## config.mk

```make
export PLATFORM = asap7
export DESIGN_NAME = muldiv_unit_flat
export DESIGN_NICKNAME = d
export VERILOG_FILES = /design/src/rtl/muldiv_unit_pkg.sv /design/src/rtl/muldiv_unit_if.sv /design/src/rtl/muldiv_unit_div_core.sv /design/src/rtl/muldiv_unit.sv /design/src/flat_wrapper.sv
export SDC_FILE = /design/constraint.sdc
export NUM_CORES = 2
export LEC_CHECK = 0
export BUFFER_PORTS_ARGS = -buffer_cell BUFx2_ASAP7_75t_R
export CORE_AREA = 0.8 0.8 38.7 38.9
export CORNER = TC
export DETAILED_ROUTE_END_ITERATION = 8
export DIE_AREA = 0 0 39.5 39.7
export PLACE_DENSITY = 0.83
export REMOVE_ABC_BUFFERS = 1
export SETUP_SLACK_MARGIN = 5.0
export SLEW_MARGIN = 20
export SYNTH_ARGS = -nofsm -noshare
export SYNTH_HDL_FRONTEND = slang
export SYNTH_SLANG_ARGS = --single-unit
```

## constraint.sdc

```tcl
# times in ps, capacitances in fF
create_clock -name clk -period 1500 [get_ports clk]
set_input_delay 0 -clock clk [delete_from_list [all_inputs] [get_ports clk]]
set_output_delay 0 -clock clk [all_outputs]
set_load 1 [all_outputs]
```

## src/rtl/muldiv_unit_pkg.sv

```systemverilog
// Shared types and constants for the RV32M multiply/divide unit.
package muldiv_unit_pkg;
  localparam int DATA_WIDTH         = 32;
  localparam int MULDIV_DIV_LATENCY = DATA_WIDTH + 1;

  typedef enum logic [2:0] {
    MUL    = 3'b000,
    MULH   = 3'b001,
    MULHSU = 3'b010,
    MULHU  = 3'b011,
    DIV    = 3'b100,
    DIVU   = 3'b101,
    REM    = 3'b110,
    REMU   = 3'b111
  } muldiv_op_e;

  // ST_ prefix keeps state names clear of the MUL/DIV opcode literals
  typedef enum logic [2:0] {ST_IDLE, ST_MUL, ST_DIV, ST_FIX, ST_DONE} muldiv_state_e;

  function automatic logic op_a_signed(muldiv_op_e op);
    return op inside {MULH, MULHSU, DIV, REM};
  endfunction

  function automatic logic op_b_signed(muldiv_op_e op);
    return op inside {MULH, DIV, REM};
  endfunction
endpackage

```

## src/rtl/muldiv_unit_if.sv

```systemverilog
// Request/response handshake between the execute stage and the mul/div unit.
interface muldiv_if import muldiv_unit_pkg::*; #(
  parameter int XLEN = DATA_WIDTH
);
  logic            in_valid_i;
  logic            in_ready_o;
  muldiv_op_e      op_i;
  logic [XLEN-1:0] op_a_i;
  logic [XLEN-1:0] op_b_i;
  logic            kill_i;
  logic            out_valid_o;
  logic            out_ready_i;
  logic [XLEN-1:0] result_o;
  logic            busy_o;

  modport master (
    output in_valid_i, op_i, op_a_i, op_b_i, kill_i, out_ready_i,
    input  in_ready_o, out_valid_o, result_o, busy_o
  );
  modport slave (
    input  in_valid_i, op_i, op_a_i, op_b_i, kill_i, out_ready_i,
    output in_ready_o, out_valid_o, result_o, busy_o
  );
endinterface

```

## src/rtl/muldiv_unit_div_core.sv

```systemverilog
// Unsigned radix-2 restoring divider; the first quotient bit retires on the start edge.
module div_core import muldiv_unit_pkg::*; #(
  parameter int XLEN = DATA_WIDTH
) (
  input  logic            clk,
  input  logic            rst,
  input  logic            start,
  input  logic [XLEN-1:0] dividend,
  input  logic [XLEN-1:0] divisor,
  output logic            done,
  output logic [XLEN-1:0] quot,
  output logic [XLEN-1:0] rem
);
  localparam int CW = $clog2(XLEN) + 1;

  logic [CW-1:0]   cnt;
  logic [XLEN-1:0] rem_q, quot_q, div_q;
  logic [XLEN-1:0] src_r, src_q, src_d, nxt_r, nxt_q;
  logic [XLEN:0]   r2, diff;

  // quot_q shifts dividend bits out at the top and quotient bits in at the bottom
  always_comb begin
    src_r = start ? '0 : rem_q;
    src_q = start ? dividend : quot_q;
    src_d = start ? divisor : div_q;
    r2    = {src_r, src_q[XLEN-1]};
    diff  = r2 - {1'b0, src_d};
    nxt_r = diff[XLEN] ? r2[XLEN-1:0] : diff[XLEN-1:0];
    nxt_q = {src_q[XLEN-2:0], ~diff[XLEN]};
  end

  always_ff @(posedge clk) begin
    if (rst) begin
      cnt    <= '0;
      done   <= 1'b0;
      rem_q  <= '0;
      quot_q <= '0;
      div_q  <= '0;
    end else if (start) begin
      rem_q  <= nxt_r;
      quot_q <= nxt_q;
      div_q  <= divisor;
      cnt    <= CW'(1);
      done   <= 1'b0;
    end else if (cnt != '0) begin
      rem_q  <= nxt_r;
      quot_q <= nxt_q;
      if (cnt == CW'(XLEN-1)) begin
        cnt  <= '0;
        done <= 1'b1;
      end else begin
        cnt  <= cnt + 1'b1;
      end
    end
  end

  assign quot = quot_q;
  assign rem  = rem_q;
endmodule

```

## src/rtl/muldiv_unit.sv

```systemverilog
// RV32M multiply/divide unit: pipelined multiplier, iterative divider, kill and output backpressure.
module muldiv_unit import muldiv_unit_pkg::*; #(
  parameter int XLEN       = DATA_WIDTH,
  parameter int MUL_CYCLES = 2
) (
  input  logic     clk,
  input  logic     rst,
  muldiv_if.slave  bus
);
  localparam int CW = $clog2(XLEN) + 1;

  muldiv_state_e     state;
  muldiv_op_e        op_q, op_sel;
  logic [CW-1:0]     cnt;
  logic              q_neg_q, r_neg_q;
  logic              a_neg, b_neg, div_by0, ovf, accept, div_start, div_done;
  logic [XLEN-1:0]   a_mag, b_mag, spec_res, quot, rem, mul_res;
  logic [2*XLEN-1:0] prod, mul_tap;

  assign a_neg   = op_a_signed(bus.op_i) & bus.op_a_i[XLEN-1];
  assign b_neg   = op_b_signed(bus.op_i) & bus.op_b_i[XLEN-1];
  assign prod    = {{XLEN{a_neg}}, bus.op_a_i} * {{XLEN{b_neg}}, bus.op_b_i};
  assign a_mag   = a_neg ? -bus.op_a_i : bus.op_a_i;
  assign b_mag   = b_neg ? -bus.op_b_i : bus.op_b_i;

  assign div_by0  = (bus.op_b_i == '0);
  assign ovf      = (bus.op_i inside {DIV, REM}) && (bus.op_a_i == {1'b1, {(XLEN-1){1'b0}}})
                    && (&bus.op_b_i);
  assign spec_res = bus.op_i[1] ? (div_by0 ? bus.op_a_i : '0) : (div_by0 ? '1 : bus.op_a_i);

  assign accept    = (state == ST_IDLE) & bus.in_valid_i & ~bus.kill_i;
  assign div_start = accept & bus.op_i[2] & ~div_by0 & ~ovf;

  // Product is captured on accept and walks a retimable register chain to the result register
  generate
    if (MUL_CYCLES == 1) begin : g_nopipe
      assign mul_tap = prod;
    end else begin : g_pipe
      logic [2*XLEN-1:0] pipe [MUL_CYCLES-1];
      always_ff @(posedge clk) begin
        if (accept) pipe[0] <= prod;
        for (int i = 1; i < MUL_CYCLES-1; i++) pipe[i] <= pipe[i-1];
      end
      assign mul_tap = pipe[MUL_CYCLES-2];
    end
  endgenerate

  assign op_sel  = (state == ST_IDLE) ? bus.op_i : op_q;
  assign mul_res = (op_sel == MUL) ? mul_tap[XLEN-1:0] : mul_tap[2*XLEN-1:XLEN];

  div_core #(.XLEN(XLEN)) u_div (
    .clk      (clk),
    .rst      (rst),
    .start    (div_start),
    .dividend (a_mag),
    .divisor  (b_mag),
    .done     (div_done),
    .quot     (quot),
    .rem      (rem)
  );

  always_ff @(posedge clk) begin
    if (rst) begin
      state           <= ST_IDLE;
      op_q            <= MUL;
      cnt             <= '0;
      q_neg_q         <= 1'b0;
      r_neg_q         <= 1'b0;
      bus.in_ready_o  <= 1'b1;
      bus.out_valid_o <= 1'b0;
      bus.busy_o      <= 1'b0;
      bus.result_o    <= '0;
    end else if (bus.kill_i) begin
      state           <= ST_IDLE;
      cnt             <= '0;
      bus.in_ready_o  <= 1'b1;
      bus.out_valid_o <= 1'b0;
      bus.busy_o      <= 1'b0;
    end else begin
      case (state)
        ST_IDLE: if (bus.in_valid_i) begin
          op_q           <= bus.op_i;
          q_neg_q        <= a_neg ^ b_neg;
          r_neg_q        <= a_neg;
          bus.in_ready_o <= 1'b0;
          bus.busy_o     <= 1'b1;
          if (!bus.op_i[2]) begin
            if (MUL_CYCLES == 1) begin
              bus.result_o    <= mul_res;
              bus.out_valid_o <= 1'b1;
              state           <= ST_DONE;
            end else begin
              cnt   <= CW'(MUL_CYCLES-1);
              state <= ST_MUL;
            end
          end else if (div_by0 || ovf) begin
            bus.result_o    <= spec_res;
            bus.out_valid_o <= 1'b1;
            state           <= ST_DONE;
          end else begin
            cnt   <= CW'(XLEN-1);
            state <= ST_DIV;
          end
        end
        ST_MUL: begin
          cnt <= cnt - 1'b1;
          if (cnt == CW'(1)) begin
            bus.result_o    <= mul_res;
            bus.out_valid_o <= 1'b1;
            state           <= ST_DONE;
          end
        end
        // Counter ends the DIV state on the edge the core retires its last bit
        ST_DIV: begin
          cnt <= cnt - 1'b1;
          if (cnt == CW'(1)) state <= ST_FIX;
        end
        ST_FIX: if (div_done) begin
          if (op_q[1]) bus.result_o <= r_neg_q ? -rem : rem;
          else         bus.result_o <= q_neg_q ? -quot : quot;
          bus.out_valid_o <= 1'b1;
          state           <= ST_DONE;
        end
        ST_DONE: if (bus.out_ready_i) begin
          bus.out_valid_o <= 1'b0;
          bus.in_ready_o  <= 1'b1;
          bus.busy_o      <= 1'b0;
          state           <= ST_IDLE;
        end
        default: state <= ST_IDLE;
      endcase
    end
  end
endmodule
```

## src/flat_wrapper.sv

```systemverilog
// flat-port wrapper written by rule: the top's interface ports become plain ports
module muldiv_unit_flat import muldiv_unit_pkg::*;
#(
  parameter int XLEN       = DATA_WIDTH,
  parameter int MUL_CYCLES = 2
)
  (clk, rst, bus_in_valid_i, bus_op_i, bus_op_a_i, bus_op_b_i, bus_kill_i, bus_out_ready_i, bus_in_ready_o, bus_out_valid_o, bus_result_o, bus_busy_o);
  muldiv_if #(.XLEN(XLEN)) bus_i ();
  input  logic clk;
  input  logic rst;
  input wire logic [$bits(bus_i.in_valid_i)-1:0] bus_in_valid_i;
  input wire logic [$bits(bus_i.op_i)-1:0] bus_op_i;
  input wire logic [$bits(bus_i.op_a_i)-1:0] bus_op_a_i;
  input wire logic [$bits(bus_i.op_b_i)-1:0] bus_op_b_i;
  input wire logic [$bits(bus_i.kill_i)-1:0] bus_kill_i;
  input wire logic [$bits(bus_i.out_ready_i)-1:0] bus_out_ready_i;
  output wire logic [$bits(bus_i.in_ready_o)-1:0] bus_in_ready_o;
  output wire logic [$bits(bus_i.out_valid_o)-1:0] bus_out_valid_o;
  output wire logic [$bits(bus_i.result_o)-1:0] bus_result_o;
  output wire logic [$bits(bus_i.busy_o)-1:0] bus_busy_o;
  assign bus_i.in_valid_i = bus_in_valid_i;
  assign bus_i.op_i = bus_op_i;
  assign bus_i.op_a_i = bus_op_a_i;
  assign bus_i.op_b_i = bus_op_b_i;
  assign bus_i.kill_i = bus_kill_i;
  assign bus_i.out_ready_i = bus_out_ready_i;
  assign bus_in_ready_o = bus_i.in_ready_o;
  assign bus_out_valid_o = bus_i.out_valid_o;
  assign bus_result_o = bus_i.result_o;
  assign bus_busy_o = bus_i.busy_o;
  muldiv_unit #(.XLEN(XLEN), .MUL_CYCLES(MUL_CYCLES)) u_core (.clk(clk), .rst(rst), .bus(bus_i));
endmodule
```

* Yosys cells after proc, flatten, opt, wreduce, memory -nomap -nowiden
Memory sizes are Yosys's and may differ from the RTL's. Cells that the tools add are included.
Operators by class: multiply operators 1, add/sub/neg operators 7, eq/ne operators 19, reductions and logical operators 26, muxes and demuxes 53, bitwise gates (word level) 12
Operators with widths (number):
- 32-bit 2-to-1 mux | 22
- 32-bit negator | 4
- 32-bit one-hot mux with 3 select lines | 1
- 33-bit by 33-bit multiplier with 64-bit output | 1
- 33-bit by 32-bit subtractor with 33-bit output | 1
- 32-bit equality test (second input constant) | 1
- 32-bit logical NOT | 1
- 32-bit AND reduction | 1
- 3-bit 2-to-1 mux | 8
- 6-bit 2-to-1 mux | 4
- 3-bit one-hot mux with 5 select lines | 1
- 7-bit AND reduction | 2
- 1-bit 2-to-1 mux | 13
- 6-bit one-hot mux with 2 select lines | 1
- 2-bit inequality test (second input constant) | 5
- 3-bit by 2-bit equality test with 1-bit output (second input constant) | 3
- 3-bit equality test (second input constant) | 3
- 3-bit AND reduction | 3
- 2-bit nonzero test | 4
- 4-bit nonzero test | 2
- 1-bit AND | 7
- 6-bit by 1-bit adder with 6-bit output (second input constant) | 1
- 3-bit by 1-bit equality test with 1-bit output (second input constant) | 2
- 6-bit by 1-bit equality test with 1-bit output (second input constant) | 1
- other kinds (16) | 26
Word-level totals: bits of input ports 72, register bits after elaboration 152, memories kept 1, output and inout port bits 35, logic and storage cells 134, memory bits (writable) 64
Memories:
- u_core.g_pipe.pipe | depth 1, width 64, rd ports 1, clocked after Yosys merged registers in 0, write ports 1, line muldiv_unit.sv:39 | logic [2*XLEN-1:0] pipe [MUL_CYCLES-1];

* Longest topological paths before layout
word-level depth 11, depth in mapped cells 37, depth with buffers taken out 34

* By module
A second synthesis with hierarchy kept.
Second synthesis, totals: cell total of the unflattened synthesis 7532, area, all modules 805.341 µm²
Modules (own cells, without submodules):
- muldiv_unit | seq. area each 32.951 µm², times used 1, area an instance 691.340 µm², cells an instance 6565
- div_core | seq. area each 30.035 µm², times used 1, area an instance 114.001 µm², cells an instance 967

* Worst setup path before layout
No wires, ideal clock.
kind input to register, start point input port bus_op_i[2], end point memory u_core.g_pipe.pipe[0][63] in the netlist's numbering, data arrival time 1184.2 ps, buffers on the path 4, data required time 1494.2 ps, stages on the path 35, path slack 310.0 ps, setup time 5.8 ps, cells stage by stage BUFx2 NOR2x1 XNOR2x2 BUFx2 BUFx2 BUFx2 NAND2x1 XNOR2x2 AND2x2 FAx1 AO32x1 OA21x2 XNOR2x2 XNOR2x2 INVx1 FAx1 INVx1 FAx1 INVx1 FAx1 INVx1 FAx1 XOR2x2 AND2x2 NAND2x1 OR2x2 OA211x2 OA21x2 OA21x2 MAJx2 AND2x2 NAND2x1 OA211x2 AO21x1 NAND2x1
Between the ends: longest elaborated chain between the ends 4, elaborated cells on any way between the ends 9, those cells by class mul: 1; eq/ne: 4; bitwise: 2; reduce/logical: 2
RTL lines:
- start: declaration | line flat_wrapper.sv:12 | input wire logic [$bits(bus_i.op_i)-1:0] bus_op_i;
- 3-bit by 1-bit equality test with 1-bit output (tied with other cells) | line muldiv_unit_pkg.sv:21, muldiv_unit_pkg.sv:25
- 4-bit nonzero test / 3-bit nonzero test (equally long branches) | line muldiv_unit_pkg.sv:21, muldiv_unit_pkg.sv:25
- 1-bit AND (on tied branches) | line muldiv_unit.sv:20, muldiv_unit.sv:21
- 33-bit by 33-bit multiplier with 64-bit output (*) | line muldiv_unit.sv:22 | assign prod = {{XLEN{a_neg}}, bus.op_a_i} * {{XLEN{b_neg}}, bus.op_b_i};
- end: declaration | line muldiv_unit.sv:39
Mark *: on every way between the ends. The rest lies on a longest branch, timed or not.

* Worst setup path in the final report
start point input port bus_op_i[2], end point memory u_core.g_pipe.pipe[0][56] in the netlist's numbering
The elaborated chain is that of the path after synthesis.

==> reports/qor.yml <==
grt_util_all_layers_pct: 13.8
pin_count: 107
cts_tree: "done"
ctsResizeCount: 0
cp-start-kind: "input port"
cts-root-buf: "BUFx8"
drtPass1Iterations: 4
synthArstFlopShare_pct: 0
place_congestion: 0.625
period_share_pct: 80.1
yosysWarnings: 1
wl_per_cell_um: 2.39
final_common_cell: "INVx1"
cp.arrival_ps: 1267
status: "finished, final reports clean"
path_buf_inv: 7
reg2reg_setup_slack_ps: 583
hp-class: "in2reg"
synthCells: 7315
syn_area_per_cell_um2: 0.107
insertion_delay_ps: 85
area_growth_pct: 0.00741
die_area_mm2: 0.00157
critPathMaxFanout: 32
die_width_um: 39.5
multi_input_area_um2: 601
final.setup.tns_ps: 0
num_antenna_cells: 0
drtIter0Drc: 1451
cp_common_cell: "FAx1"
tightestPinTransition_ps: 254
grt_max_degree: 107
crit_path_start: "bus_op_i[2]"
critPathTopFamily: "adder cells"
fmax_mhz: 832
wl_m4_um: 2700
finalSetupViolCount: 0
rr_worst_depth: 18
grt-ovfl-total: 0
portBuffers: 106
cts_sinks: 216
nNetsFinal: 8179
critPathKind: "in2reg"
cts_buffer_depth: 3
mostFrequentLayoutCells: "1979 x INVx1, 1148 x AND2x2, 1026 x FAx1"
cts_max_level: 1
rsz0062_at_grt: "false"
first_global_vias: 54700
hold_viol_final: 0
crit_cells: 32
core-area_mm2: 0.00144
via_per_inst: 7.49
vias: 55800
ys_types: 43
rr_startpoint: "u_core.state[1]"
slew_violations: 0
drive_gt1_share_pct: 36.6
clock_skew_ps: 8.51
clk_pin_slew_worst_paths_ps: 16
ys.flop_type: "DFFHQNx1"
synth-seq-cells: 216
drv_cap: 0
relSlewSlack_pct: 20.5
maxUsedRoutingLayer: "M7"
wl_m2_um: 4730
nFillCells: 6696
m3_length_um: 9540
drcViolationCount: 0
fp.dieH_um: 39.7
fin_crit_ps: 1202
start_util_pct: 54.3
hold_depth: 5
cpPeakStageDelay_ps: 121
numCtsBuffers: 14
crit_end: "u_core.g_pipe.pipe[0][56]"
netlist_area_um2: 783
end_kind: "register"
num_rows: 141
layout.area.seq_um2: 63.0
dp_hpwl_um: 13900
finalWirelength_um: 17800
slowest_stage: "FAx1"
postRouteAntennaNets: 0
cp.required_ps: 1565
yosysSeqAreaShare_pct: 8.05
grt_pass1_wl_um: 28200
timing.rr.end: "u_core.u_div.rem[16]"
## layout make-up
cell class / instances / area share [%]
Multi-Input combinational cell: 4681 / 76.7
Inverter: 1980 / 11.1
Sequential cell: 216 / 8.05
Timing Repair Buffer: 188 / 2.03
Tap cell: 353 / 1.32
Clock buffer: 20 / 0.768
Clock inverter: 2 / 0.0317
## logic make-up (layout without fill, tap and decap cells)
logic type / Yosys count / in the layout / share of synthesized area (%)
adder cells (fa/ha/maj): 1216 / 1216 / 29.9
AND/OR/NAND/NOR: 2097 / 2097 / 23.8
AO/OA/AOI/OAI: 791 / 791 / 11.2
buffers and inverters: 2418 / 2190 / 15.2
XOR/XNOR: 577 / 577 / 11.8
flip-flops: 216 / 216 / 8.05
## what timing repair did
action                    CTS  global route
setup buffers               0             0
hold buffers               21             0
hold endpoints to repair   45             0
## state kept, by name, indices dropped and copies added (netlist names)
signal and cells:
u_core.bus.busy_o 1, u_core.bus.in_ready_o 1, u_core.bus.out_valid_o 1, u_core.bus.result_o 32, u_core.cnt 6, u_core.g_pipe.pipe 64, u_core.op_q 3, u_core.q_neg_q 1
u_core.r_neg_q 1, u_core.state 3, u_core.u_div.cnt 6, u_core.u_div.div_q 32, u_core.u_div.done 1, u_core.u_div.quot 32, u_core.u_div.rem 32
## synthesized netlist by cell type, types with 27 or more instances
library cell / instances / area share (%)
AND2x2: 1148 / 13
AND3x1: 127 / 1.4
AND4x1: 28 / 0.37
AO21x1: 231 / 2.6
AO32x1: 32 / 0.48
AOI211x1: 35 / 0.78
AOI21x1: 63 / 0.94
BUFx2: 422 / 3.9
DFFHQNx1: 216 / 8.0
FAx1: 1026 / 27
INVx1: 1980 / 11
MAJx2: 190 / 3.2
NAND2x1: 303 / 3.4
NOR2x1: 185 / 2.1
OA211x2: 114 / 1.7
OA21x2: 200 / 2.6
OA22x2: 28 / 0.52
OAI21x1: 49 / 0.73
OR2x2: 111 / 1.2
OR3x1: 131 / 1.5
OR4x1: 27 / 0.35
XNOR2x2: 403 / 8.3
XOR2x2: 174 / 3.6
## worst reg2reg max path, stage delays in order (launching register included)
cell and delay, ps:
DFFHQNx1 80, AND3x1 62, AND3x1 40, AND2x2 30, OA21x2 42, NAND2x2 53, BUFx3 96, AO21x1 58
INVx1 16, OR4x1 34, OA22x2 32, OA21x2 28, OA21x2 29, OA211x2 39, OA21x2 38, OR5x1 50
AND3x1 84, OA222x2 80, NOR2x1 11
## routing by layer
layer	GRT usage, %	vias up
M1	-	18800
M2	28.9	31600
M3	31.2	4805
M4	3.18	534
M5	3.57	11
M6	0	2
M7	0	-
## how the worst min path moves through the flow
stage | start | to | slack [ps]
2_1_floorplan | rst | u_core.u_div.rem[10] | -5
3_3_place_gp | bus_op_i[1] | u_core.op_q[1] | 41
3_5_place_dp | bus_op_i[1] | u_core.op_q[1] | 42
4_1_cts | bus_kill_i | u_core.g_pipe.pipe[0][6] | 1
5_1_grt | bus_kill_i | u_core.g_pipe.pipe[0][6] | 2
6_report | bus_kill_i | u_core.g_pipe.pipe[0][6] | 3
## through the flow
step	area (µm²)	hold WS, ps	util [%]	instances	worst slack, ps
finish	783	2.70	54.3	7440	298
global route	783	2.11	54.3	7440	260
CTS	781	1.39	54.2	7434	318
detailed placement	773	42.1	53.7	7391	249
global placement	773	40.9	53.7	7391	270
floorplan	750	-5.29	-	6877	373
Power is left out: the tool's default activity adds up to more than one toggle a clock period on the data nets, which glitch-free logic cannot reach.
